This design was run with modified .lib files in place of the original ASAP7 PDK's. Gate delays, capacitances and power were changed (see the excerpt below), so these are not the results of the original ASAP7. The PDK's .lef, .gds and wire RC files are unchanged.

==> config.mk <==
export PLATFORM = asap7
export DESIGN_NAME = load_store_unit_flat
export DESIGN_NICKNAME = d
export VERILOG_FILES = /design/src/rtl/lsu_pkg.sv /design/src/rtl/load_store_unit_if.sv /design/src/rtl/lsu_align.sv /design/src/rtl/load_store_unit.sv /design/src/flat_wrapper.sv
export SDC_FILE = /design/constraint.sdc
export NUM_CORES = 1
export LEC_CHECK = 0
export ABC_AREA = 1
export BUFFER_PORTS_ARGS = -buffer_cell BUFx2_ASAP7_75t_R
export CAP_MARGIN = 20
export CORE_MARGIN = 1
export CORE_UTILIZATION = 58
export CORNER = TC
export CTS_BUF_LIST = BUFx8_ASAP7_75t_R BUFx16f_ASAP7_75t_R
export CTS_CLUSTER_DIAMETER = 50
export CTS_CLUSTER_SIZE = 8
export DETAILED_ROUTE_END_ITERATION = 10
export PLACE_DENSITY = 0.87
export SETUP_SLACK_MARGIN = 10.0
export SLEW_MARGIN = 20
export SYNTH_ARGS = -nofsm -noshare
export SYNTH_HDL_FRONTEND = slang
export SYNTH_SLANG_ARGS = --single-unit
export TC_NLDM_LIB_FILES = /design/modified/asap7sc7p5t_AO_RVT_TT_nldm_211120.lib /design/modified/asap7sc7p5t_INVBUF_RVT_TT_nldm_220122.lib /design/modified/asap7sc7p5t_OA_RVT_TT_nldm_211120.lib /design/modified/asap7sc7p5t_SIMPLE_RVT_TT_nldm_211120.lib /design/modified/asap7sc7p5t_SEQ_RVT_TT_nldm_220123.lib
==> constraint.sdc <==
# times in ps, capacitances in fF
create_clock -name Clk -period 470 [get_ports Clk]
set_input_delay 23.5 -clock Clk [delete_from_list [all_inputs] [get_ports Clk]]
set_output_delay 23.5 -clock Clk [all_outputs]
set_load 0.5 [all_outputs]
==> src/rtl/lsu_pkg.sv <==
// Shared types and decode helpers for the load/store unit.
// Funct3 legality and natural-alignment checks live here.
package lsu_pkg;

    localparam logic [2:0] F3_B  = 3'b000;
    localparam logic [2:0] F3_H  = 3'b001;
    localparam logic [2:0] F3_W  = 3'b010;
    localparam logic [2:0] F3_BU = 3'b100;
    localparam logic [2:0] F3_HU = 3'b101;

    typedef enum logic [1:0] {
        IDLE,
        ACCESS,
        RESP
    } lsu_state_t;

    function automatic logic is_legal(input logic       write,
                                      input logic [2:0] f3);
        logic ok;
        ok = (f3 == F3_B) || (f3 == F3_H) || (f3 == F3_W);
        if (!write) begin
            ok = ok || (f3 == F3_BU) || (f3 == F3_HU);
        end
        return ok;
    endfunction

    function automatic logic is_aligned(input logic [2:0] f3,
                                        input logic [1:0] off);
        logic ok;
        case (f3[1:0])
            2'b00:   ok = 1'b1;
            2'b01:   ok = !off[0];
            2'b10:   ok = (off == 2'b00);
            default: ok = 1'b0;
        endcase
        return ok;
    endfunction

endpackage

==> src/rtl/load_store_unit_if.sv <==
// Core-request and data-memory signals of the load/store unit.
// master: the unit itself; slave: the core/memory environment.
interface load_store_unit_if;

    logic        Req_Valid;
    logic        Req_Ready;
    logic        Req_Write;
    logic [2:0]  Req_Funct3;
    logic [31:0] Req_Address;
    logic [31:0] Req_Write_Data;
    logic        Resp_Valid;
    logic [31:0] Resp_Data;
    logic        Resp_Error;
    logic        Mem_Req;
    logic        Mem_Write;
    logic [31:0] Mem_Address;
    logic [3:0]  Mem_Byte_En;
    logic [31:0] Mem_Write_Data;
    logic        Mem_Ack;
    logic [31:0] Mem_Read_Data;

    modport master (
        input  Req_Valid, Req_Write, Req_Funct3,
        input  Req_Address, Req_Write_Data,
        output Req_Ready, Resp_Valid, Resp_Data, Resp_Error,
        output Mem_Req, Mem_Write, Mem_Address,
        output Mem_Byte_En, Mem_Write_Data,
        input  Mem_Ack, Mem_Read_Data
    );

    modport slave (
        output Req_Valid, Req_Write, Req_Funct3,
        output Req_Address, Req_Write_Data,
        input  Req_Ready, Resp_Valid, Resp_Data, Resp_Error,
        input  Mem_Req, Mem_Write, Mem_Address,
        input  Mem_Byte_En, Mem_Write_Data,
        output Mem_Ack, Mem_Read_Data
    );

endinterface

==> src/rtl/lsu_align.sv <==
// Lane steering: byte enables, store replication, load extract/extend.
module lsu_align
    import lsu_pkg::*;
(
    input  logic [2:0]  funct3,
    input  logic [1:0]  offset,
    input  logic [31:0] store_data,
    input  logic [31:0] read_data,
    output logic [3:0]  byte_en,
    output logic [31:0] write_data,
    output logic [31:0] load_data
);

    logic [31:0] word;

    assign word = read_data >> {offset, 3'b000};

    always_comb begin
        byte_en    = 4'b1111;
        write_data = store_data;
        case (funct3[1:0])
            2'b00: begin
                byte_en    = 4'b0001 << offset;
                write_data = {4{store_data[7:0]}};
            end
            2'b01: begin
                byte_en    = 4'b0011 << offset;
                write_data = {2{store_data[15:0]}};
            end
            default: ;
        endcase
    end

    always_comb begin
        load_data = word;
        unique case (1'b1)
            (funct3 == F3_B):  load_data = {{24{word[7]}}, word[7:0]};
            (funct3 == F3_H):  load_data = {{16{word[15]}}, word[15:0]};
            (funct3 == F3_BU): load_data = {24'h0, word[7:0]};
            (funct3 == F3_HU): load_data = {16'h0, word[15:0]};
            default:           load_data = word;
        endcase
    end

endmodule

==> src/rtl/load_store_unit.sv <==
// Load/store unit: accepts one access, drives the word-addressed
// memory with a timeout, and returns a single-cycle response.
module load_store_unit
    import lsu_pkg::*;
#(
    parameter int unsigned TIMEOUT_CYCLES = 255
) (
    input  logic Clk,
    input  logic Rst_n,
    load_store_unit_if.master bus
);

    localparam int unsigned CW =
        (TIMEOUT_CYCLES > 1) ? $clog2(TIMEOUT_CYCLES) : 1;
    localparam logic [CW-1:0] CNT_LAST = CW'(TIMEOUT_CYCLES - 1);

    lsu_state_t  state_q, state_d;
    logic        ready_q, ready_d;
    logic        resp_valid_q, resp_valid_d;
    logic        resp_error_q, resp_error_d;
    logic [31:0] resp_data_q, resp_data_d;
    logic        mem_req_q, mem_req_d;
    logic        mem_write_q, mem_write_d;
    logic [31:0] mem_addr_q, mem_addr_d;
    logic [3:0]  mem_be_q, mem_be_d;
    logic [31:0] mem_wdata_q, mem_wdata_d;
    logic        write_q, write_d;
    logic [2:0]  f3_q, f3_d;
    logic [1:0]  off_q, off_d;
    logic [CW-1:0] cnt_q, cnt_d;

    logic        xfer;
    logic [2:0]  f3_sel;
    logic [1:0]  off_sel;
    logic [3:0]  be_gen;
    logic [31:0] wdata_gen;
    logic [31:0] load_ext;

    assign xfer = bus.Req_Valid && ready_q;

    // Live request fields at accept, latched ones during the access.
    assign f3_sel  = (state_q == IDLE) ? bus.Req_Funct3 : f3_q;
    assign off_sel = (state_q == IDLE) ? bus.Req_Address[1:0] : off_q;

    lsu_align u_align (
        .funct3     (f3_sel),
        .offset     (off_sel),
        .store_data (bus.Req_Write_Data),
        .read_data  (bus.Mem_Read_Data),
        .byte_en    (be_gen),
        .write_data (wdata_gen),
        .load_data  (load_ext)
    );

    always_comb begin
        state_d      = state_q;
        resp_valid_d = 1'b0;
        resp_error_d = 1'b0;
        resp_data_d  = '0;
        mem_req_d    = mem_req_q;
        mem_write_d  = mem_write_q;
        mem_addr_d   = mem_addr_q;
        mem_be_d     = mem_be_q;
        mem_wdata_d  = mem_wdata_q;
        write_d      = write_q;
        f3_d         = f3_q;
        off_d        = off_q;
        cnt_d        = cnt_q;
        unique case (state_q)
            IDLE: begin
                if (xfer) begin
                    write_d = bus.Req_Write;
                    f3_d    = bus.Req_Funct3;
                    off_d   = bus.Req_Address[1:0];
                    if (is_legal(bus.Req_Write, bus.Req_Funct3) &&
                        is_aligned(bus.Req_Funct3, bus.Req_Address[1:0])) begin
                        state_d     = ACCESS;
                        mem_req_d   = 1'b1;
                        mem_write_d = bus.Req_Write;
                        mem_addr_d  = {bus.Req_Address[31:2], 2'b00};
                        mem_be_d    = be_gen;
                        mem_wdata_d = wdata_gen;
                        cnt_d       = '0;
                    end else begin
                        state_d      = RESP;
                        resp_valid_d = 1'b1;
                        resp_error_d = 1'b1;
                    end
                end
            end
            ACCESS: begin
                // An ack in the last allowed cycle still completes normally.
                if (bus.Mem_Ack) begin
                    state_d      = RESP;
                    mem_req_d    = 1'b0;
                    mem_write_d  = 1'b0;
                    resp_valid_d = 1'b1;
                    resp_data_d  = write_q ? 32'h0 : load_ext;
                end else if (cnt_q == CNT_LAST) begin
                    state_d      = RESP;
                    mem_req_d    = 1'b0;
                    mem_write_d  = 1'b0;
                    resp_valid_d = 1'b1;
                    resp_error_d = 1'b1;
                end else begin
                    cnt_d = cnt_q + CW'(1);
                end
            end
            RESP: begin
                state_d = IDLE;
            end
            default: begin
                state_d = IDLE;
            end
        endcase
        ready_d = (state_d == IDLE);
    end

    always_ff @(posedge Clk or negedge Rst_n) begin
        if (!Rst_n) begin
            state_q      <= IDLE;
            ready_q      <= 1'b0;
            resp_valid_q <= 1'b0;
            resp_error_q <= 1'b0;
            resp_data_q  <= '0;
            mem_req_q    <= 1'b0;
            mem_write_q  <= 1'b0;
            mem_addr_q   <= '0;
            mem_be_q     <= '0;
            mem_wdata_q  <= '0;
            write_q      <= 1'b0;
            f3_q         <= '0;
            off_q        <= '0;
            cnt_q        <= '0;
        end else begin
            state_q      <= state_d;
            ready_q      <= ready_d;
            resp_valid_q <= resp_valid_d;
            resp_error_q <= resp_error_d;
            resp_data_q  <= resp_data_d;
            mem_req_q    <= mem_req_d;
            mem_write_q  <= mem_write_d;
            mem_addr_q   <= mem_addr_d;
            mem_be_q     <= mem_be_d;
            mem_wdata_q  <= mem_wdata_d;
            write_q      <= write_d;
            f3_q         <= f3_d;
            off_q        <= off_d;
            cnt_q        <= cnt_d;
        end
    end

    assign bus.Req_Ready      = ready_q;
    assign bus.Resp_Valid     = resp_valid_q;
    assign bus.Resp_Error     = resp_error_q;
    assign bus.Resp_Data      = resp_data_q;
    assign bus.Mem_Req        = mem_req_q;
    assign bus.Mem_Write      = mem_write_q;
    assign bus.Mem_Address    = mem_addr_q;
    assign bus.Mem_Byte_En    = mem_be_q;
    assign bus.Mem_Write_Data = mem_wdata_q;

endmodule
==> src/flat_wrapper.sv <==
// flat-port wrapper written by rule: the top's interface ports become plain ports
module load_store_unit_flat import lsu_pkg::*;
#(
    parameter int unsigned TIMEOUT_CYCLES = 255
)
  (Clk, Rst_n, bus_Req_Valid, bus_Req_Write, bus_Req_Funct3, bus_Req_Address, bus_Req_Write_Data, bus_Req_Ready, bus_Resp_Valid, bus_Resp_Data, bus_Resp_Error, bus_Mem_Req, bus_Mem_Write, bus_Mem_Address, bus_Mem_Byte_En, bus_Mem_Write_Data, bus_Mem_Ack, bus_Mem_Read_Data);
  load_store_unit_if bus_i ();
  input  logic Clk;
  input  logic Rst_n;
  input wire logic [$bits(bus_i.Req_Valid)-1:0] bus_Req_Valid;
  input wire logic [$bits(bus_i.Req_Write)-1:0] bus_Req_Write;
  input wire logic [$bits(bus_i.Req_Funct3)-1:0] bus_Req_Funct3;
  input wire logic [$bits(bus_i.Req_Address)-1:0] bus_Req_Address;
  input wire logic [$bits(bus_i.Req_Write_Data)-1:0] bus_Req_Write_Data;
  output wire logic [$bits(bus_i.Req_Ready)-1:0] bus_Req_Ready;
  output wire logic [$bits(bus_i.Resp_Valid)-1:0] bus_Resp_Valid;
  output wire logic [$bits(bus_i.Resp_Data)-1:0] bus_Resp_Data;
  output wire logic [$bits(bus_i.Resp_Error)-1:0] bus_Resp_Error;
  output wire logic [$bits(bus_i.Mem_Req)-1:0] bus_Mem_Req;
  output wire logic [$bits(bus_i.Mem_Write)-1:0] bus_Mem_Write;
  output wire logic [$bits(bus_i.Mem_Address)-1:0] bus_Mem_Address;
  output wire logic [$bits(bus_i.Mem_Byte_En)-1:0] bus_Mem_Byte_En;
  output wire logic [$bits(bus_i.Mem_Write_Data)-1:0] bus_Mem_Write_Data;
  input wire logic [$bits(bus_i.Mem_Ack)-1:0] bus_Mem_Ack;
  input wire logic [$bits(bus_i.Mem_Read_Data)-1:0] bus_Mem_Read_Data;
  assign bus_i.Req_Valid = bus_Req_Valid;
  assign bus_i.Req_Write = bus_Req_Write;
  assign bus_i.Req_Funct3 = bus_Req_Funct3;
  assign bus_i.Req_Address = bus_Req_Address;
  assign bus_i.Req_Write_Data = bus_Req_Write_Data;
  assign bus_Req_Ready = bus_i.Req_Ready;
  assign bus_Resp_Valid = bus_i.Resp_Valid;
  assign bus_Resp_Data = bus_i.Resp_Data;
  assign bus_Resp_Error = bus_i.Resp_Error;
  assign bus_Mem_Req = bus_i.Mem_Req;
  assign bus_Mem_Write = bus_i.Mem_Write;
  assign bus_Mem_Address = bus_i.Mem_Address;
  assign bus_Mem_Byte_En = bus_i.Mem_Byte_En;
  assign bus_Mem_Write_Data = bus_i.Mem_Write_Data;
  assign bus_i.Mem_Ack = bus_Mem_Ack;
  assign bus_i.Mem_Read_Data = bus_Mem_Read_Data;
  load_store_unit #(.TIMEOUT_CYCLES(TIMEOUT_CYCLES)) u_core (.Clk(Clk), .Rst_n(Rst_n), .bus(bus_i));
endmodule
==> asap7_excerpts/config.mk <==
# Some lines of asap7/config.mk
# A value set with ?= is a default, which the design's own settings replace.
export DONT_USE_CELLS          = *x1p*_ASAP7* *xp*_ASAP7*
export DONT_USE_CELLS          += SDF* ICG*
export IO_PLACER_H             ?= M4
export IO_PLACER_V             ?= M5
export PLACE_DENSITY ?= 0.60
export MIN_ROUTING_LAYER       ?= M2
export MIN_CLK_ROUTING_LAYER   ?= M4
export MAX_ROUTING_LAYER       ?= M7
==> asap7_excerpts/tech.lef <==
# Some lines of asap7/lef/asap7_tech_1x_201209.lef
LAYER M2
  TYPE ROUTING ;
  DIRECTION HORIZONTAL ;
  WIDTH 0.018 ;
  PITCH 0.045 0.036 ;
END M2
LAYER M3
  TYPE ROUTING ;
  DIRECTION VERTICAL ;
  PITCH 0.036 ;
  WIDTH 0.018 ;
END M3
LAYER M4
  TYPE ROUTING ;
  DIRECTION HORIZONTAL ;
  PITCH 0.048 ;
  WIDTH 0.024 ;
END M4
LAYER M5
  TYPE ROUTING ;
  DIRECTION VERTICAL ;
  PITCH 0.048 ;
  WIDTH 0.024 ;
END M5
LAYER M6
  TYPE ROUTING ;
  DIRECTION HORIZONTAL ;
  PITCH 0.064 ;
  WIDTH 0.032 ;
END M6
LAYER M7
  TYPE ROUTING ;
  DIRECTION VERTICAL ;
  PITCH 0.064 ;
  WIDTH 0.032 ;
  TYPE ROUTING ;
  DIRECTION VERTICAL ;
END M7
# Some lines of asap7/lef/asap7sc7p5t_28_R_1x_220121a.lef
SITE asap7sc7p5t
  CLASS CORE ;
  SIZE 0.054 BY 0.270 ;
END asap7sc7p5t
==> asap7_excerpts/setRC.tcl <==
# Some lines of asap7/setRC.tcl
# Resistance in kohm and capacitance in fF, per um of wire. Final timing uses extracted values instead.
set_layer_rc -layer M2 -resistance 4.62311E-02 -capacitance 1.84542E-01
set_layer_rc -layer M3 -resistance 3.63251E-02 -capacitance 1.53955E-01
set_layer_rc -layer M4 -resistance 2.03083E-02 -capacitance 1.89434E-01
set_layer_rc -layer M5 -resistance 1.93005E-02 -capacitance 1.71593E-01
set_layer_rc -layer M6 -resistance 1.18619E-02 -capacitance 1.76146E-01
set_layer_rc -layer M7 -resistance 1.25311E-02 -capacitance 1.47030E-01
set_wire_rc -signal -resistance 3.23151E-02 -capacitance 1.73323E-01
set_wire_rc -clock -resistance 5.13971E-02 -capacitance 1.44549E-01
==> asap7_excerpts/modified/cells.lib <==
/* modified .lib (not the original values) */
/* An excerpt, not the whole library; the values are the modified ones that the flow read. It holds,
   for a selection of cell families, the type with the most instances after synthesis of run 1. Some
   cells of the worst setup path after synthesis of run 1 are included. Some of that path's arcs
   have their delay table, with only the index points near the path's slews and loads. Where several
   tables fit an arc's edges, the slowest sets its delay; tables that set no delay on this path are
   left out. The other tables are samples, cut to their first index points. All files have the units
   and conditions of the first. Other cells, attributes and tables are omitted. */
/* /design/modified/asap7sc7p5t_AO_RVT_TT_nldm_211120.lib (modified) */
library (asap7sc7p5t_AO_RVT_TT_nldm_211120) {
  delay_model : table_lookup;
  capacitive_load_unit (1,ff);
  leakage_power_unit : "1pW";
  time_unit : "1ps";
  voltage_unit : "1V";
  nom_voltage : 0.7;
  lu_table_template (delay_template_7x7_x1) {
    variable_1 : input_net_transition;
    variable_2 : total_output_net_capacitance;
  }
  power_lut_template (power_template_7x7_x1) {
    variable_1 : input_transition_time;
    variable_2 : total_output_net_capacitance;
  }
  cell (AO21x1_ASAP7_75t_R) {
    area : 0.08748;
    leakage_power () {
      value : 168.653;
    }
    pin (Y) {
      direction : output;
      function : "(A1 * A2) + (B)";
      internal_power () {
        related_pin : "B";
        when : "(!A1 * !A2)";
        rise_power (power_template_7x7_x1) {
          index_1 ("5, 10");
          index_2 ("0.72, 1.44, 2.88");
          values ( \
            "0.143522, 0.149279, 0.153992", \
            "0.137615, 0.143047, 0.147933" \
          );
        }
      }
    }
    pin (A1) {
      direction : input;
      capacitance : 0.594947;
      rise_capacitance : 0.594947;
      fall_capacitance : 0.585803;
    }
    pin (A2) {
      direction : input;
      capacitance : 0.609921;
      rise_capacitance : 0.609921;
      fall_capacitance : 0.609483;
    }
    pin (B) {
      direction : input;
      capacitance : 0.610689;
      rise_capacitance : 0.604026;
      fall_capacitance : 0.610689;
    }
  }
  cell (AOI21x1_ASAP7_75t_R) {
    area : 0.11664;
    pin (Y) {
      direction : output;
      function : "(!A1 * !B) + (!A2 * !B)";
      timing () {
        related_pin : "B";
        timing_sense : negative_unate;
        timing_type : combinational;
        when : "(A1 * !A2)";
        cell_rise (delay_template_7x7_x1) {
          index_1 ("20, 40, 80");
          index_2 ("1.44, 2.88");
          values ( \
            "12.1877, 16.0271", \
            "15.8388, 20.4591", \
            "20.6609, 26.8855" \
          );
        }
      }
    }
    pin (A1) {
      direction : input;
      capacitance : 1.1904;
      rise_capacitance : 1.17575;
      fall_capacitance : 1.1904;
    }
    pin (A2) {
      direction : input;
      capacitance : 1.03072;
      rise_capacitance : 1.03072;
      fall_capacitance : 1.02984;
    }
    pin (B) {
      direction : input;
      capacitance : 1.21378;
      rise_capacitance : 1.21378;
      fall_capacitance : 1.21167;
    }
  }
}
/* /design/modified/asap7sc7p5t_INVBUF_RVT_TT_nldm_220122.lib (modified) */
library (asap7sc7p5t_INVBUF_RVT_TT_nldm_211120) {
  lu_table_template (delay_template_7x7_x1) {
    variable_1 : input_net_transition;
    variable_2 : total_output_net_capacitance;
  }
  power_lut_template (power_template_7x7_x1) {
    variable_1 : input_transition_time;
    variable_2 : total_output_net_capacitance;
  }
  cell (BUFx12f_ASAP7_75t_R) {
    area : 0.26244;
    pin (Y) {
      direction : output;
      function : "A";
      timing () {
        related_pin : "A";
        timing_sense : positive_unate;
        timing_type : combinational;
        cell_fall (delay_template_7x7_x1) {
          index_1 ("5, 10, 20");
          index_2 ("5.76, 11.52");
          values ( \
            "11.3772, 13.0295", \
            "12.685, 14.3418", \
            "15.1357, 16.7865" \
          );
        }
      }
    }
    pin (A) {
      direction : input;
      capacitance : 2.62403;
      rise_capacitance : 2.62403;
      fall_capacitance : 2.62238;
    }
  }
  cell (BUFx2_ASAP7_75t_R) {
    area : 0.0729;
    leakage_power () {
      value : 234.653;
    }
    pin (Y) {
      direction : output;
      function : "A";
    }
    pin (A) {
      direction : input;
      capacitance : 0.598392;
      rise_capacitance : 0.598392;
      fall_capacitance : 0.598338;
    }
  }
  cell (INVx1_ASAP7_75t_R) {
    area : 0.04374;
    leakage_power () {
      value : 127.897;
    }
    pin (Y) {
      direction : output;
      function : "!A";
      internal_power () {
        related_pin : "A";
        rise_power (power_template_7x7_x1) {
          index_1 ("5, 10, 20");
          index_2 ("0.72, 1.44, 2.88");
          values ( \
            "0.12036, 0.123509, 0.125637", \
            "0.115075, 0.118046, 0.118955", \
            "0.113221, 0.115099, 0.118833" \
          );
        }
      }
    }
    pin (A) {
      direction : input;
      capacitance : 0.595131;
      rise_capacitance : 0.595131;
      fall_capacitance : 0.594861;
    }
  }
  cell (INVx2_ASAP7_75t_R) {
    area : 0.05832;
    pin (Y) {
      direction : output;
      function : "!A";
      timing () {
        related_pin : "A";
        timing_sense : negative_unate;
        timing_type : combinational;
        cell_rise (delay_template_7x7_x1) {
          index_1 ("10, 20");
          index_2 ("1.44, 2.88, 5.76");
          values ( \
            "5.38158, 7.27181, 11.0115", \
            "7.19596, 9.63248, 13.5073" \
          );
        }
      }
    }
    pin (A) {
      direction : input;
      capacitance : 1.1451;
      rise_capacitance : 1.1451;
      fall_capacitance : 1.14395;
    }
  }
}
/* /design/modified/asap7sc7p5t_OA_RVT_TT_nldm_211120.lib (modified) */
library (asap7sc7p5t_OA_RVT_TT_nldm_211120) {
  lu_table_template (delay_template_7x7_x1) {
    variable_1 : input_net_transition;
    variable_2 : total_output_net_capacitance;
  }
  cell (OAI21x1_ASAP7_75t_R) {
    area : 0.11664;
    leakage_power () {
      value : 333.402;
    }
    pin (Y) {
      direction : output;
      function : "(!A1 * !A2) + (!B)";
      timing () {
        related_pin : "A2";
        timing_sense : negative_unate;
        timing_type : combinational;
        cell_fall (delay_template_7x7_x1) {
          index_1 ("10, 20, 40");
          index_2 ("0.72, 1.44, 2.88");
          values ( \
            "5.76474, 7.09248, 9.70773", \
            "7.00503, 8.5038, 11.247", \
            "8.85912, 10.6696, 13.8446" \
          );
        }
      }
    }
    pin (A1) {
      direction : input;
      capacitance : 1.09015;
      rise_capacitance : 1.09015;
      fall_capacitance : 1.07511;
    }
    pin (A2) {
      direction : input;
      capacitance : 0.933447;
      rise_capacitance : 0.933447;
      fall_capacitance : 0.933374;
    }
    pin (B) {
      direction : input;
      capacitance : 1.22568;
      rise_capacitance : 1.22358;
      fall_capacitance : 1.22568;
    }
  }
}
/* /design/modified/asap7sc7p5t_SIMPLE_RVT_TT_nldm_211120.lib (modified) */
library (asap7sc7p5t_SIMPLE_RVT_TT_nldm_211120) {
  lu_table_template (delay_template_7x7_x1) {
    variable_1 : input_net_transition;
    variable_2 : total_output_net_capacitance;
  }
  cell (AND2x2_ASAP7_75t_R) {
    area : 0.08748;
    leakage_power () {
      value : 220.185;
    }
    pin (Y) {
      direction : output;
      function : "(A * B)";
      timing () {
        related_pin : "A";
        timing_sense : positive_unate;
        timing_type : combinational;
        cell_rise (delay_template_7x7_x1) {
          index_1 ("5, 10, 20");
          index_2 ("1.44, 2.88, 5.76");
          values ( \
            "14.52, 17.1975, 21.8493", \
            "15.4251, 18.0945, 22.7643", \
            "17.1501, 19.8149, 24.4728" \
          );
        }
      }
    }
    pin (A) {
      direction : input;
      capacitance : 0.66699;
      rise_capacitance : 0.66699;
      fall_capacitance : 0.648742;
    }
    pin (B) {
      direction : input;
      capacitance : 0.726324;
      rise_capacitance : 0.725914;
      fall_capacitance : 0.726324;
    }
  }
  cell (NAND2x1_ASAP7_75t_R) {
    area : 0.08748;
    leakage_power () {
      value : 156.925;
    }
    pin (Y) {
      direction : output;
      function : "(!A) + (!B)";
    }
    pin (A) {
      direction : input;
      capacitance : 1.15851;
      rise_capacitance : 1.15851;
      fall_capacitance : 1.11615;
    }
    pin (B) {
      direction : input;
      capacitance : 1.15869;
      rise_capacitance : 1.15695;
      fall_capacitance : 1.15869;
    }
  }
  cell (NAND2x2_ASAP7_75t_R) {
    area : 0.1458;
    pin (Y) {
      direction : output;
      function : "(!A) + (!B)";
      timing () {
        related_pin : "B";
        timing_sense : negative_unate;
        timing_type : combinational;
        cell_rise (delay_template_7x7_x1) {
          index_1 ("5, 10, 20");
          index_2 ("5.76, 11.52");
          values ( \
            "10.0214, 16.6104", \
            "10.9568, 17.5672", \
            "12.9968, 19.5784" \
          );
        }
      }
    }
    pin (A) {
      direction : input;
      capacitance : 2.2488;
      rise_capacitance : 2.2488;
      fall_capacitance : 2.16162;
    }
    pin (B) {
      direction : input;
      capacitance : 2.38624;
      rise_capacitance : 2.38462;
      fall_capacitance : 2.38624;
    }
  }
  cell (NOR2x1_ASAP7_75t_R) {
    area : 0.08748;
    leakage_power () {
      value : 108.323;
    }
    pin (Y) {
      direction : output;
      function : "(!A * !B)";
      timing () {
        related_pin : "A";
        timing_sense : negative_unate;
        timing_type : combinational;
        cell_rise (delay_template_7x7_x1) {
          index_1 ("5, 10, 20");
          index_2 ("0.72, 1.44, 2.88");
          values ( \
            "7.12204, 9.27502, 13.5164", \
            "8.27587, 10.4459, 14.7093", \
            "10.1078, 12.5224, 16.8088" \
          );
        }
      }
    }
    pin (A) {
      direction : input;
      capacitance : 1.09148;
      rise_capacitance : 1.05048;
      fall_capacitance : 1.09148;
    }
    pin (B) {
      direction : input;
      capacitance : 1.10873;
      rise_capacitance : 1.10873;
      fall_capacitance : 1.10603;
    }
  }
  cell (OR3x1_ASAP7_75t_R) {
    area : 0.08748;
    leakage_power () {
      value : 142.253;
    }
    pin (Y) {
      direction : output;
      function : "(A) + (B) + (C)";
      timing () {
        related_pin : "A";
        timing_sense : positive_unate;
        timing_type : combinational;
        cell_rise (delay_template_7x7_x1) {
          index_1 ("5, 10");
          index_2 ("0.72, 1.44");
          values ( \
            "7.31759, 9.00075", \
            "8.23922, 9.9192" \
          );
        }
      }
    }
    pin (A) {
      direction : input;
      capacitance : 0.627;
      rise_capacitance : 0.627;
      fall_capacitance : 0.624777;
    }
    pin (B) {
      direction : input;
      capacitance : 0.586246;
      rise_capacitance : 0.574248;
      fall_capacitance : 0.586246;
    }
    pin (C) {
      direction : input;
      capacitance : 0.586549;
      rise_capacitance : 0.573431;
      fall_capacitance : 0.586549;
    }
  }
  cell (TIEHIx1_ASAP7_75t_R) {
    area : 0.04374;
    leakage_power () {
      value : 1.42924;
    }
    pin (H) {
      direction : output;
      function : "1";
    }
  }
  cell (XOR2x2_ASAP7_75t_R) {
    area : 0.16038;
    leakage_power () {
      value : 440.303;
    }
    pin (Y) {
      direction : output;
      function : "(A * !B) + (!A * B)";
      timing () {
        related_pin : "A";
        timing_sense : positive_unate;
        timing_type : combinational;
        when : "!B";
        cell_rise (delay_template_7x7_x1) {
          index_1 ("5, 10");
          index_2 ("1.44, 2.88, 5.76");
          values ( \
            "21.2775, 24.8861, 31.0706", \
            "22.3918, 25.9979, 32.1823" \
          );
        }
      }
    }
    pin (A) {
      direction : input;
      capacitance : 1.0958;
      rise_capacitance : 0.998585;
      fall_capacitance : 1.0958;
    }
    pin (B) {
      direction : input;
      capacitance : 1.15672;
      rise_capacitance : 1.15672;
      fall_capacitance : 1.14756;
    }
  }
}
/* /design/modified/asap7sc7p5t_SEQ_RVT_TT_nldm_220123.lib (modified) */
library (asap7sc7p5t_SEQ_RVT_TT_nldm_220123) {
  lu_table_template (delay_template_7x7) {
    variable_1 : input_net_transition;
    variable_2 : total_output_net_capacitance;
  }
  power_lut_template (passive_power_template_7x1) {
    variable_1 : input_transition_time;
  }
  cell (DFFASRHQNx1_ASAP7_75t_R) {
    area : 0.37908;
    leakage_power () {
      value : 646.363;
    }
    pin (QN) {
      direction : output;
      function : "IQN";
      timing () {
        related_pin : "CLK";
        timing_sense : non_unate;
        timing_type : rising_edge;
        cell_rise (delay_template_7x7) {
          index_1 ("5, 10");
          index_2 ("0.72, 1.44, 2.88");
          values ( \
            "33.8488, 37.2719, 42.9011", \
            "34.9871, 38.4091, 44.0421" \
          );
        }
      }
    }
    pin (CLK) {
      direction : input;
      capacitance : 0.546221;
      rise_capacitance : 0.546221;
      fall_capacitance : 0.544093;
      internal_power () {
        when : "(!D * !RESETN * !SETN * !QN)";
        rise_power (passive_power_template_7x1) {
          index_1 ("5, 10, 20");
          values ( \
            "0.429893, 0.425214, 0.417357" \
          );
        }
      }
    }
    pin (D) {
      direction : input;
      capacitance : 0.662781;
      rise_capacitance : 0.662781;
      fall_capacitance : 0.659331;
    }
    pin (RESETN) {
      direction : input;
      capacitance : 0.872952;
      rise_capacitance : 0.872952;
      fall_capacitance : 0.870042;
    }
    pin (SETN) {
      direction : input;
      capacitance : 1.27375;
      rise_capacitance : 1.27114;
      fall_capacitance : 1.27375;
    }
    ff (IQN,IQNN) {
      clear : "!SETN";
      clocked_on : "CLK";
      next_state : "!D";
      preset : "!RESETN";
    }
  }
}
Results with the modified .lib:
Yosys cells after proc, flatten, opt, wreduce, memory -nomap -nowiden
Index checks and enable logic that the tools add are counted.

Bits in registers: 119.

Reductions and logical operators: 19. Add/sub/neg operators: 1. Equal/unequal tests: 17. Mux-type cells: 39. Shifts and indexed selects: 3.

Operators by type and width (number): 32-bit case mux with 4 select lines (1); 32-bit two-way mux (3); 32-bit case mux with 2 select lines (1); 8-bit two-way mux (4); 32-bit by 5-bit >> shifter with 32-bit output (1); 1-bit two-way mux (16); 8-bit case mux with 2 select lines (1); 3-bit equality test, second input constant (4); 2-bit logical NOT (5); 2-bit two-way mux (5); 8-bit by 1-bit adder with 8-bit output, second input constant (1); 8-bit equality test, second input constant (1); 1-bit case mux with 2 select lines (4); 4-bit case mux with 2 select lines (1); 2-bit by 1-bit equality test with 1-bit output, second input constant (3); 3-bit by 1-bit equality test with 1-bit output, second input constant (2); 3-bit logical NOT (2); 2-bit != test, second input constant (3); 5-bit AND reduction (1); 1-bit logical OR (4); 2-bit case mux with 2 select lines (1); 4-bit AND reduction (1); 1-bit by 2-bit left shift with 4-bit output, first input constant (1); 2-bit by 2-bit left shift with 4-bit output, first input constant (1); 11 further kinds (12).

Depth between registers and ports, before layout
Gate-level depths: netlist of run 1.

Depth after elaboration: 13. Gate-level depth with buffers: 13. Depth with buffers taken out: 9.

Hierarchy
Synthesis of run 1 repeated with hierarchy kept, for this count alone.

Cells, all modules: 756. Area total of the unflattened synthesis: 98.648 µm².

Modules (own cells, without submodules): load_store_unit (cells an instance 528, instances 1, sequential area each 44.731 µm², area each 75.903 µm²); lsu_align (cells an instance 228, instances 1, sequential area each 0.000 µm², area each 22.745 µm²).

Worst setup path before layout of run 1
OpenSTA, ideal clock, no wires.

Path kind: register to register. From: register u_core.state_q[0]. To: register u_core.resp_data_q[29] (netlist: u_core.bus.Resp_Data[29]). Required time: 458.1 ps. Arrival time: 177.5 ps. Path slack: 280.6 ps. Cell stages (with the launch flop): 13. Cell sequence: DFFASRHQNx1 -> BUFx6f -> NAND2x2 -> BUFx12f -> NAND2x1 -> OAI21x1 -> AOI21x1 -> OAI21x1 -> BUFx6f -> NAND2x2 -> BUFx6f -> OAI21x1 -> INVx2.

Longest elaborated chain between the ends: 7.

RTL lines: start: declaration (RTL line load_store_unit.sv:17) `lsu_state_t state_q, state_d;`; start signal: assignment (RTL line load_store_unit.sv:136) `state_q <= state_d;`; 2-bit logical NOT (RTL line load_store_unit.sv:42, load_store_unit.sv:43); 2-bit two-way mux or 3-bit two-way mux (tied branches) (RTL line load_store_unit.sv:43, load_store_unit.sv:42); 32-bit by 5-bit >> shifter with 32-bit output (tied with other cells) (RTL line lsu_align.sv:16) `assign word = read_data >> {offset, 3'b000};`; 32-bit case mux with 4 select lines (RTL line lsu_align.sv:36) `unique case (1'b1)`; 32-bit two-way mux (RTL line load_store_unit.sv:98) `resp_data_d = write_q ? 32'h0 : load_ext;`; 32-bit two-way mux (RTL line load_store_unit.sv:93) `if (bus.Mem_Ack) begin`; 32-bit two-way mux * (RTL line load_store_unit.sv:69) `unique case (state_q)`; via u_core.resp_data_d[29] (RTL line load_store_unit.sv:21) `logic [31:0] resp_data_q, resp_data_d;`; end signal: assignment (RTL line load_store_unit.sv:140) `resp_data_q <= resp_data_d;`; end: declaration (RTL line load_store_unit.sv:21).

Mark *: on every way through the listed nets, which the timed path passes. The rest lies on a longest branch. A chain may end at the register's enable or synchronous reset.

Worst setup path in the final report of run 1
From: register u_core.state_q[0]. To: register u_core.mem_be_q[0] (netlist: u_core.bus.Mem_Byte_En[0]).

Longest elaborated chain between the ends: 4.

RTL lines: 2-bit logical NOT * (RTL line load_store_unit.sv:42, load_store_unit.sv:43, load_store_unit.sv:69); 2-bit two-way mux or 3-bit two-way mux (tied branches) (RTL line load_store_unit.sv:43, load_store_unit.sv:42); 2-bit by 2-bit left shift with 4-bit output (tied with other cells) (RTL line lsu_align.sv:27) `byte_en = 4'b0011 << offset;`; 4-bit case mux with 2 select lines (RTL line lsu_align.sv:21) `case (funct3[1:0])`; end signal: assignment (RTL line load_store_unit.sv:144) `mem_be_q <= mem_be_d;`; end: declaration (RTL line load_store_unit.sv:25) `logic [3:0] mem_be_q, mem_be_d;`.

Every way passes the cells marked *; elsewhere a longest branch is shown, timed or not.

The excerpt's cells in the synthesized netlist of run 1
Instances and area: INVx1 (number 159, area of all instances 6.955 µm²); DFFASRHQNx1 (number 118, area of all instances 44.731 µm²); AO21x1 (number 74, area of all instances 6.474 µm²); AND2x2 (number 70, area of all instances 6.124 µm²); OAI21x1 (number 54, area of all instances 6.299 µm²); NAND2x1 (number 44, area of all instances 3.849 µm²); BUFx2 (number 22, area of all instances 1.604 µm²); AOI21x1 (number 21, area of all instances 2.449 µm²); OR3x1 (number 20, area of all instances 1.750 µm²); NOR2x1 (number 17, area of all instances 1.487 µm²); INVx2 (number 14, area of all instances 0.816 µm²); NAND2x2 (number 4, area of all instances 0.583 µm²); XOR2x2 (number 2, area of all instances 0.321 µm²); BUFx12f (number 1, area of all instances 0.262 µm²); TIEHIx1 (number 1, area of all instances 0.044 µm²); types not in the excerpt (17) (number 116, area of all instances 12.860 µm²); total (number 737, area of all instances 96.607 µm²).

Slew, load and delay along the worst setup path after synthesis of run 1
OpenSTA, ideal clock, no wires.

Path kind: register to register. Launch clock arrival: 0.0 ps.

Arcs: DFFASRHQNx1 (pins CLK to QN, transitions rise to rise, input transition 0.0 ps, fanout 1, load capacitance 1.35 fF, cell delay 35.7 ps); BUFx6f (pins A to Y, transitions rise to rise, input transition 16.7 ps, fanout 9, load capacitance 11.04 fF, cell delay 17.5 ps); NAND2x2 (pins B to Y, transitions rise to fall, input transition 14.3 ps, fanout 3, load capacitance 4.33 fF, cell delay 7.9 ps); BUFx12f (pins A to Y, transitions fall to fall, input transition 10.3 ps, fanout 10, load capacitance 11.07 fF, cell delay 14.3 ps); NAND2x1 (pins B to Y, transitions fall to rise, input transition 8.4 ps, fanout 1, load capacitance 1.22 fF, cell delay 6.7 ps); OAI21x1 (pins B to Y, transitions rise to fall, input transition 10.1 ps, fanout 7, load capacitance 6.04 fF, cell delay 15.9 ps); AOI21x1 (pins B to Y, transitions fall to rise, input transition 26.4 ps, fanout 2, load capacitance 1.51 fF, cell delay 13.5 ps); OAI21x1 (pins A2 to Y, transitions rise to fall, input transition 16.3 ps, fanout 1, load capacitance 1.35 fF, cell delay 7.8 ps); BUFx6f (pins A to Y, transitions fall to fall, input transition 9.4 ps, fanout 9, load capacitance 11.75 fF, cell delay 16.5 ps); NAND2x2 (pins B to Y, transitions fall to rise, input transition 12.6 ps, fanout 7, load capacitance 6.95 fF, cell delay 12.8 ps); BUFx6f (pins A to Y, transitions rise to rise, input transition 21.4 ps, fanout 10, load capacitance 9.33 fF, cell delay 17.6 ps); OAI21x1 (pins A2 to Y, transitions rise to fall, input transition 12.7 ps, fanout 1, load capacitance 1.14 fF, cell delay 6.9 ps); INVx2 (pins A to Y, transitions fall to rise, input transition 10.2 ps, fanout 1, load capacitance 0.66 fF, cell delay 4.4 ps).

Arrival time: 177.5 ps. Required time: 458.1 ps. Path slack: 280.6 ps.

Results with the modified .lib:
==> out/qor.txt, run 1 <==
Wl on M2 -> 722 um
WP buf/inv -> 2
Clock sink count -> 118
Slew Viols, Final -> 0
NetSw -> 576.5 uW
TNS Setup -> 0 ps
Share of cells above drive strength 1 -> 41.07%
Critical path's slowest cell -> DFFASRHQNx1
Reg2Reg Setup Slack -> 153 ps
Combinational share of power -> 37.9%
Core Rows -> 47
CTS tree -> done
Worst setup margin -> 152.6 ps
Maximum VDD drop -> 5.631 mV
I/O Pins -> 209
Grt ovf -> 0
DR iter-0 viols -> 180
Drt total wl -> 2211 um
RSZ-0062 raised after global routing -> no
M3 wire len -> 1098 um
Outcome -> completed
Fmax -> 3151 MHz
Antenna viol nets, final -> 0
Design area -> 129.2 um2
P_int -> 1458 uW
Post-synth top area share -> 46.30%
Pre-CTS setup slack -> 167.0 ps
Xor/xnor cell area share of the yosys netlist -> 0.3320%
Hold Path Cell Cnt -> 5
HP Class -> in -> reg
Number of distinct library cells after synthesis -> 32
Simple-gate share of the synthesized area -> 18.46%
Share of the yosys chip area belonging to registers -> 46.30%
Wirelength per Cell -> 1.796 um
CP max FO -> 56
Most used cell, CP -> NOR2x2
Final Setup Violations -> 0
RD Place Congestion -> 0.5930
Root buf cell -> BUFx8
Data arrival, critical path -> 357 ps
CTS resizes -> 0
Number of max-cap violations -> 0
Worst path top cell family by delay -> simple AND/OR/NAND/NOR gates
Worst reg2reg startpoint -> u_core.state_q[0]$_DFF_PN0_
Instance area at placement -> 116.7 um2
Post-CTS setup buffer count -> 0
Pleak -> 0.1832 uW
Tot GR Track Use -> 12.34%
TritonCTS buffer count -> 17
Worst path max stage delay -> 69 ps
Port bufs -> 206
Synth top area cells -> DFFASRHQNx1, INVx1, AO21x1
Post-synthesis compound-gate area fraction -> 22.91%
R2R cell count -> 8
Routed vias -> 7739
Largest family of logic cells by synthesized area -> compound AO/OA/AOI/OAI gates
M4 WL post-DR -> 276 um
Slew Limit Headroom -> 40.10%
Startpoint of the worst hold path -> bus_Mem_Read_Data[23]
Avg Inst Size Synth -> 0.1311 um2
Die Width -> 14.91 um
Core Region -> 163.1 um2
Clock period minus worst slack -> 317.4 ps
Flop pwr share -> 34.6%
Clk buf depth -> 2
Multi-input gate area -> 40.28 um2
Drt pass-1 iters -> 4
Vias in the first global route -> 7411
Critical path startpoint category -> register
Cell Area, Synth -> 96.61 um2
Final setup skew -> 3.842 ps
Clock Power Share -> 27.6%
Synth Register Bits -> 118
Die Ht -> 14.91 um
Min-Delay Endpoint -> u_core.bus.Resp_Data[15]$_DFF_PN0_
Cell taking the most area after synthesis -> DFFASRHQNx1
Antenna cells -> 0
Largest net degree at the start of global routing -> 60
Adder-Cell Fraction of Synth Area -> 0%
Die area -> 222.2 um2
Vias per inst -> 6.287
Crit Path Class -> reg -> reg
# DRC -> 0
Slew @ Worst Pin -> 191.7 ps
Reg2reg end -> u_core.bus.Mem_Byte_En[0]$_DFFE_PN0P_
Yosys Warn Count -> 1
Worst path required time -> 510 ps
Cell area power density -> 15750 nW/um2
Register area -> 44.73 um2
Fin crit share -> 67.53%
Fill cells -> 743
Area delta synth->final -> 33.73%
Clock Latency Late Sink -> 54 ps
First-pass GRT wire length -> 3560 um
Worst Setup End Kind -> register
CTS clk-pin slew, worst paths -> 8 ps
Initial core utilization -> 59.23%
Non-Filler Instances -> 1231
H-Tree Depth -> 4
CP cell instances -> NAND2x2 > NOR2x2 > INVx2 > NOR2x2 > BUFx3 > AND2x2 > OAI21x1 > OA21x2
Net Sw Frac -> 28.33%
Final #Nets -> 1228
Final hold vios -> 0
Placed cells -> 1121
Post-Syn Instances -> 737
DP HPWL -> 1568 um
## synth_stat cells (all sizes together)
master / number
AND2: 71
AOI21: 21
AOI22: 3
OAI21: 54
OR4: 1
OR3: 20
AND3: 20
OA21: 52
NOR2: 19
OAI22: 8
AO21: 74
NAND3: 9
NAND2: 48
TIELO: 1
TIEHI: 1
BUF: 38
OR2: 2
XOR2: 2
DFFASRHQN: 118
INV: 175
## how the worst max path moves through the flow
stage	start	endpoint	slack, ps	cells past startpoint
global placement	u_core.state_q[0]$_DFF_PN0_	u_core.bus.Resp_Data[12]$_DFF_PN0_	171	7
global route	u_core.state_q[0]$_DFF_PN0_	u_core.bus.Mem_Byte_En[0]$_DFFE_PN0P_	146	8
detailed placement	u_core.state_q[0]$_DFF_PN0_	u_core.bus.Resp_Data[11]$_DFF_PN0_	167	7
CTS	u_core.state_q[0]$_DFF_PN0_	u_core.bus.Mem_Write_Data[25]$_DFFE_PN0P_	165	9
floorplan	u_core.state_q[0]$_DFF_PN0_	u_core.bus.Resp_Data[29]$_DFF_PN0_	281	12
finish	u_core.state_q[0]$_DFF_PN0_	u_core.bus.Mem_Byte_En[0]$_DFFE_PN0P_	153	8
## timing repair
item	in CTS	in global routing
endpoints found under the setup margin	0	0
hold buffers	77	1
hold endpoints to repair	107	1
## sequential cells by signal (all words and copies together) (netlist names)
register / cells
u_core.bus.Resp_Data: 32
u_core.bus.Mem_Write: 1
u_core.state_q: 1
u_core.bus.Mem_Byte_En: 4
u_core.bus.Mem_Write_Data: 32
u_core.cnt_q: 8
u_core.f3_q: 3
u_core.write_q: 1
u_core.bus.Req_Ready: 1
u_core.bus.Resp_Error: 1
u_core.bus.Resp_Valid: 1
u_core.bus.Mem_Req: 1
u_core.off_q: 2
u_core.bus.Mem_Address: 30
## power by group through the flow
stage | sequential, uW | clock (uW) | combinational [uW]
floorplan | 698 | 0 | 570
global placement | 706 | 0 | 735
detailed placement | 709 | 0 | 742
CTS | 704 | 562 | 768
global route | 708 | 573 | 803
finish | 704 | 561 | 771
## worst min-delay path, delay by kind of cell
| kind | cells | cell delay, ps |
|---|---|---|
| AO/OA/AOI/OAI | 4 | 27 |
| buffers and inverters | 1 | 13 |
## cell usage in the layout, fill, tap and decap left out, types with 2 or more instances in the layout
| master | count |
|---|---|
| AOI22x1 | 3 |
| OA21x2 | 52 |
| TIEHIx1 | 118 |
| INVx4 | 3 |
| OR3x1 | 20 |
| INVx2 | 15 |
| AOI21x1 | 21 |
| AND2x2 | 70 |
| AO21x1 | 74 |
| OAI21x1 | 54 |
| BUFx16f | 16 |
| INVx5 | 4 |
| INVx1 | 162 |
| DFFASRHQNx1 | 118 |
| NOR2x1 | 17 |
| TIELOx1 | 2 |
| INVx6 | 2 |
| AND3x1 | 20 |
| NAND2x1 | 44 |
| NAND2x2 | 4 |
| OR2x2 | 2 |
| INVx3 | 3 |
| NAND3x1 | 8 |
| OAI22x1 | 8 |
| XOR2x2 | 2 |
| NOR2x2 | 2 |
| BUFx3 | 3 |
| BUFx2 | 283 |
## cells by family (layout without fill, tap and decap cells)
| group | after synthesis | in the layout |
|---|---|---|
| buffers and inverters | 213 | 495 |
| AO/OA/AOI/OAI | 212 | 212 |
| AND/OR/NAND/NOR | 190 | 190 |
| flip-flops | 118 | 118 |
| other | 2 | 120 |
| XOR/XNOR | 2 | 2 |
## cell type report
type,count,share of cell area [%]
flip-flops and latches,118,34.62
multi-input cells,404,31.18
repair buffers,288,16.62
inverters,175,6.139
clock buffers,17,4.108
tie cells,120,4.063
well taps,94,2.122
clock inverters,15,1.140
## routing by layer
layer,up-vias,global-route usage (%),part of all wire (%)
M4,119,4.826,12
M2,4052,26.10,33
M5,0,4.638,5.1
M1,2934,-,-
M6,0,0,0
M7,-,0,0
M3,634,25.08,50
## per-stage QoR
step           hold slack (ps)  power, uW  util, %
2_1_floorplan            9.533       1268        -
3_3_place_gp             36.13       1441    71.30
3_5_place_dp             35.99       1451    71.57
4_1_cts                0.08896       2034    79.17
5_1_grt                 0.6160       2084    79.22
6_report                 1.603       2035    79.22
Power figures use the tool's default switching activity.
==> run 2: changes to the inputs <==
--- a/config.mk
+++ b/config.mk
@@ -5,17 +5,17 @@
 export SDC_FILE = /design/constraint.sdc
 export NUM_CORES = 1
 export LEC_CHECK = 0
-export ABC_AREA = 1
+export ABC_AREA = 0
 export BUFFER_PORTS_ARGS = -buffer_cell BUFx2_ASAP7_75t_R
 export CAP_MARGIN = 20
 export CORE_MARGIN = 1
-export CORE_UTILIZATION = 58
+export CORE_UTILIZATION = 53
 export CORNER = TC
 export CTS_BUF_LIST = BUFx8_ASAP7_75t_R BUFx16f_ASAP7_75t_R
 export CTS_CLUSTER_DIAMETER = 50
 export CTS_CLUSTER_SIZE = 8
 export DETAILED_ROUTE_END_ITERATION = 10
-export PLACE_DENSITY = 0.87
+export PLACE_DENSITY = 0.82
 export SETUP_SLACK_MARGIN = 10.0
 export SLEW_MARGIN = 20
 export SYNTH_ARGS = -nofsm -noshare
==> constraint.sdc (replaced) <==
# times in ps, capacitances in fF
create_clock -name Clk -period 300 [get_ports Clk]
set_input_delay 15 -clock Clk [delete_from_list [all_inputs] [get_ports Clk]]
set_output_delay 15 -clock Clk [all_outputs]
set_load 0.5 [all_outputs]
Results with the modified .lib:
==> out/qor.txt, run 2 <==
RSZ-0062 raised after global routing -> no
I/O Pins -> 209
Share of the yosys chip area belonging to registers -> 50.50%
Initial core utilization -> 54.31%
Most common library cells after synthesis -> INVx1, DFFASRHQNx1, AO21x1, AND2x2, AND3x1
Uppermost layer routed -> M5
Async set-or-reset flop fraction in the synthesized netlist -> 100.0%
DR iter-0 viols -> 203
Count leader, synth -> INVx1
DP HPWL -> 1573 um
First-pass GRT wire length -> 3752 um
Grt ovf -> 0
RD Place Congestion -> 0.6072
Clock period minus worst slack -> 263.4 ps
Main flop type after synthesis -> DFFASRHQNx1
Non-Filler Instances -> 1214
Placed cells -> 1027
Worst path required time -> 345 ps
Antenna cells -> 0
Post-synth top area share -> 50.50%
Synth top area cells -> DFFASRHQNx1, AO21x1, AND2x2
Crit Path Class -> reg -> reg
Antenna viol nets, final -> 0
# DRC -> 0
H-Tree Depth -> 4
TritonCTS buffer count -> 17
Clock Latency Late Sink -> 56 ps
Slew @ Worst Pin -> 140.8 ps
Vias per inst -> 6.665
Routed vias -> 8091
Tot GR Track Use -> 13.21%
Worst Setup End Kind -> register
M3 wire len -> 1168 um
Cell taking the most area after synthesis -> DFFASRHQNx1
Yosys Warn Count -> 1
Die Ht -> 14.93 um
Data arrival, critical path -> 308 ps
Slew Limit Headroom -> 56.00%
Smallest hold slack -> 1.867 ps
Final #Nets -> 1212
Maximum VDD drop -> 8.521 mV
Final Setup Violations -> 0
Post-Syn Instances -> 634
Commonest cells after routing, fill and taps aside -> BUFx2, INVx1, DFFASRHQNx1, TIEHIx1, AO21x1
Core Region -> 163.1 um2
Cell area power density -> 24530 nW/um2
Area delta synth->final -> 45.00%
Drt pass-1 iters -> 4
Die Width -> 14.93 um
Synth Register Bits -> 118
Vias in the first global route -> 7466
Slew Viols, Final -> 0
Root buf cell -> BUFx8
Cell Area, Synth -> 88.57 um2
Die area -> 222.8 um2
Clk buf depth -> 2
Number of max-cap violations -> 0
Fin crit share -> 87.81%
Port bufs -> 206
Pleak -> 0.1805 uW
Number of distinct library cells after synthesis -> 35
Fmax -> 3796 MHz
Final hold vios -> 0
Critical path startpoint category -> register
HP Class -> in -> reg
CTS tree -> done
Most common cell after layout, fill and taps aside -> BUFx2
Fill cells -> 717
CTS clk-pin slew, worst paths -> 9 ps
Avg Inst Size Synth -> 0.1397 um2
Clock sink count -> 118
Core Rows -> 47
Wl on M2 -> 783 um
Final setup skew -> 6.305 ps
Largest net degree at the start of global routing -> 55
Wirelength per Cell -> 1.997 um
CP max FO -> 54
Share of cells above drive strength 1 -> 50.27%
Drt total wl -> 2424 um
Outcome -> completed
M4 WL post-DR -> 337 um
TNS Setup -> 0 ps
==> run 2: cell types whose count changed after synthesis, sizes merged, moves of 18 or more <==
cell and change:
AO21 +25, NAND2 -35, OA21 -26, AND3 +18, INV -55, OAI21 -53
==> run 2: final timing paths <==
check | depth (start not counted) | slack [ps] | from | end
worst min register to register | 1 | 38 | u_core.bus.Mem_Byte_En[1]$_DFFE_PN0P_ | u_core.bus.Mem_Byte_En[1]$_DFFE_PN0P_
min in group asynchronous | 4 | 7 | Rst_n | u_core.bus.Resp_Data[14]$_DFF_PN0_
worst max-delay path | 7 | 37 | u_core.state_q[0]$_DFF_PN0_ | u_core.cnt_q[6]$_DFFE_PN0P_
worst max register to register | 7 | 37 | u_core.state_q[0]$_DFF_PN0_ | u_core.cnt_q[6]$_DFFE_PN0P_
max in group asynchronous | 5 | 211 | Rst_n | u_core.bus.Mem_Byte_En[2]$_DFFE_PN0P_
worst min-delay path | 4 | 2 | bus_Req_Funct3[2] | u_core.f3_q[2]$_DFFE_PN0P_
==> run 2: metal layers <==
layer  vias up  GRT usage [%]
M1        2908              -
M2        4228          29.75
M3         801          26.29
M4         154          3.650
M5           0          5.259
M6           0              0
M7           -              0
==> run 2: timing repair <==
item / in CTS / in global routing
hold buffers: 152 / 4
endpoints found under the setup margin: 0 / 0
setup buffers: 0 / 0
resized for setup: 0 / 0
hold endpoints to repair: 145 / 5
==> run 2: cells by family after synthesis <==
| logic type | synth area share (%) |
|---|---|
| AOI/OAI and AO/OA | 21.91 |
| and+or+nand+nor | 17.70 |
| buffers and inverters | 9.070 |
| DFF | 50.50 |
| xor gates and xnor gates | 0.7243 |
| other | 0.09877 |
==> run 2: per-stage QoR <==
| step | setup WS [ps] | instance area [um2] | utilization (%) | total power [uW] |
|---|---|---|---|---|
| 2_1_floorplan | 100.1 | 93.73 | - | 1855 |
| 3_3_place_gp | 66.37 | 109.7 | 67.26 | 2162 |
| 3_5_place_dp | 64.20 | 109.7 | 67.26 | 2172 |
| 4_1_cts | 61.38 | 128.1 | 78.57 | 3135 |
| 5_1_grt | 40.14 | 128.4 | 78.75 | 3220 |
| 6_report | 36.56 | 128.4 | 78.75 | 3151 |
==> run 2: power by group <==
| part | leakage [uW] | switching (uW) | internal [uW] |
|---|---|---|---|
| registers | 0.0435 | 78.1 | 1030 |
| clock network | 0.0189 | 280 | 617 |
| logic | 0.118 | 473 | 678 |
==> run 2: critical path: stages, from the launching register on <==
cell	delay, ps
DFFASRHQNx1	60
INVx1	27
AND2x2	28
NOR2x1	18
BUFx6f	19
NOR2x1	28
AO21x1	15
AO21x1	12
==> run 2: cell type report <==
type	instances	area (um2)	share of cell area [%]
multi-input cells	360	35.72	27.81
well taps	94	2.741	2.134
clock buffers	17	5.307	4.132
tie cells	120	5.249	4.087
clock inverters	14	2.056	1.601
flip-flops and latches	118	44.73	34.83
repair buffers	371	27.37	21.31
inverters	120	5.263	4.098
==> run 3: changes to the inputs <==
--- a/config.mk
+++ b/config.mk
@@ -8,8 +8,10 @@
 export ABC_AREA = 0
 export BUFFER_PORTS_ARGS = -buffer_cell BUFx2_ASAP7_75t_R
 export CAP_MARGIN = 20
+export CELL_PAD_IN_SITES_DETAIL_PLACEMENT = 0
+export CELL_PAD_IN_SITES_GLOBAL_PLACEMENT = 1
 export CORE_MARGIN = 1
-export CORE_UTILIZATION = 53
+export CORE_UTILIZATION = 41
 export CORNER = TC
 export CTS_BUF_LIST = BUFx8_ASAP7_75t_R BUFx16f_ASAP7_75t_R
 export CTS_CLUSTER_DIAMETER = 50
Results with the modified .lib:
==> out/qor.txt, run 3 (synthesis gave the netlist of run 2 again) <==
Final core utilization -> 60.37%
Final hold vios -> 0
DP HPWL -> 1632 um
Crit Path Class -> reg -> reg
CP max FO -> 38
H-Tree Depth -> 4
Pre-CTS setup slack -> 50.59 ps
Drt pass-1 iters -> 4
Root buf cell -> BUFx8
Post-CTS setup buffer count -> 0
Clock Latency Late Sink -> 56 ps
Design area -> 128.8 um2
Outcome -> completed
Worst setup margin -> 41.51 ps
Number of max-cap violations -> 0
Core Rows -> 54
TNS Setup -> 0 ps
Multi-input gate area -> 35.72 um2
Fin crit share -> 86.16%
Maximum VDD drop -> 6.987 mV
Most common cell after layout, fill and taps aside -> BUFx2
Routed vias -> 7730
Antenna cells -> 0
Initial core utilization -> 41.51%
Clock sink count -> 118
RSZ-0062 raised after global routing -> no
Drt total wl -> 2344 um
Wirelength per Cell -> 1.898 um
Vias per inst -> 6.259
Register area -> 44.73 um2
Critical path startpoint category -> register
Cell area power density -> 24510 nW/um2
RD Place Congestion -> 0.5534
CTS resizes -> 0
Die Width -> 16.70 um
Instance area at placement -> 110.2 um2
Worst Setup End Kind -> register
Area delta synth->final -> 45.42%
I/O Pins -> 209
Slew Viols, Final -> 0
Commonest cells after routing, fill and taps aside -> BUFx2, INVx1, DFFASRHQNx1, TIEHIx1, AO21x1
DR iter-0 viols -> 178
Total power draw -> 3157 uW
CTS clk-pin slew, worst paths -> 9 ps
Grt ovf -> 0
Largest net degree at the start of global routing -> 62
Final setup skew -> 5.505 ps
Worst path required time -> 340 ps
HP Class -> in -> reg
Wl on M2 -> 860 um
Antenna viol nets, final -> 0
Die area -> 278.8 um2
M4 WL post-DR -> 219 um
Clock period minus worst slack -> 258.5 ps
CTS tree -> done
Data arrival, critical path -> 299 ps
# DRC -> 0
Clk buf depth -> 2
Die Ht -> 16.70 um
M3 wire len -> 1126 um
# hold bufs at CTS -> 158
TritonCTS buffer count -> 17
Fmax -> 3869 MHz
Share of cells above drive strength 1 -> 50.58%
First-pass GRT wire length -> 3636 um
Slew Limit Headroom -> 29.66%
Slew @ Worst Pin -> 225.1 ps
Vias in the first global route -> 7298
Core Region -> 213.4 um2
Fill cells -> 1156
Final Setup Violations -> 0
Tot GR Track Use -> 10.13%
Final #Nets -> 1219
Pleak -> 0.1807 uW
Port bufs -> 206
==> run 3: cell count changes in the layout (fill, tap and decap cells not counted), moves of 2 or more <==
cell and delta:
BUFx2 +7, INVx3 +4, INVx6 -3, CKINVDCx5p33 -2, INVx4 -2, INVx5 +2
==> run 3: per-stage QoR <==
| step | cells | hold slack (ps) |
|---|---|---|
| 2_1_floorplan | 752 | 1.033 |
| 3_3_place_gp | 1041 | 34.73 |
| 3_5_place_dp | 1041 | 34.87 |
| 4_1_cts | 1230 | 0.07740 |
| 5_1_grt | 1235 | 0.03493 |
| 6_report | 1235 | 1.584 |
==> run 3: cell type report <==
class                           count  share of cell area, %
Sequential cell                   118                  34.73
Multi-Input combinational cell    360                  27.73
Timing Repair Buffer              378                  21.69
Clock buffer                       17                  4.120
Inverter                          120                  4.086
Tie cell                          120                  4.075
Tap cell                          108                  2.445
Clock inverter                     14                  1.121
==> run 3: final timing paths <==
kind                                                  startpoint                                        end  slack [ps]  cells past startpoint
max                                  u_core.state_q[0]$_DFF_PN0_  u_core.bus.Mem_Write_Data[31]$_DFFE_PN0P_          42                      8
min                                            bus_Req_Funct3[2]                 u_core.f3_q[2]$_DFFE_PN0P_           2                      4
max reg2reg                          u_core.state_q[0]$_DFF_PN0_  u_core.bus.Mem_Write_Data[31]$_DFFE_PN0P_          42                      8
min reg2reg                u_core.bus.Mem_Byte_En[2]$_DFFE_PN0P_      u_core.bus.Mem_Byte_En[2]$_DFFE_PN0P_          38                      1
max in group asynchronous                                  Rst_n     u_core.bus.Mem_Address[13]$_DFFE_PN0P_         213                      4
min in group asynchronous                                  Rst_n     u_core.bus.Mem_Address[31]$_DFFE_PN0P_           2                      3
==> run 3: where the power goes <==
| part | internal, uW | total [uW] | switching [uW] |
|---|---|---|---|
| clock | 611 | 879 | 268 |
| combinational | 706 | 1170 | 468 |
| sequential | 1030 | 1110 | 79.2 |
==> run 3: metal layers <==
metal	global-route usage (%)	vias to the layer above	share of wire [%]
M6	0	0	0
M3	19.75	543	48
M7	0	-	0
M2	23.02	4102	37
M1	-	2922	-
M5	4.238	0	5.8
M4	2.918	163	9.3
==> run 3: worst max-delay path, cell delays in order, from the launching register on <==
cell         delay, ps
DFFASRHQNx1         61
INVx1               28
AND2x2              28
OR2x2               41
AO21x1              22
AO221x1             14
BUFx2               12
OA21x2              12
BUFx2               12
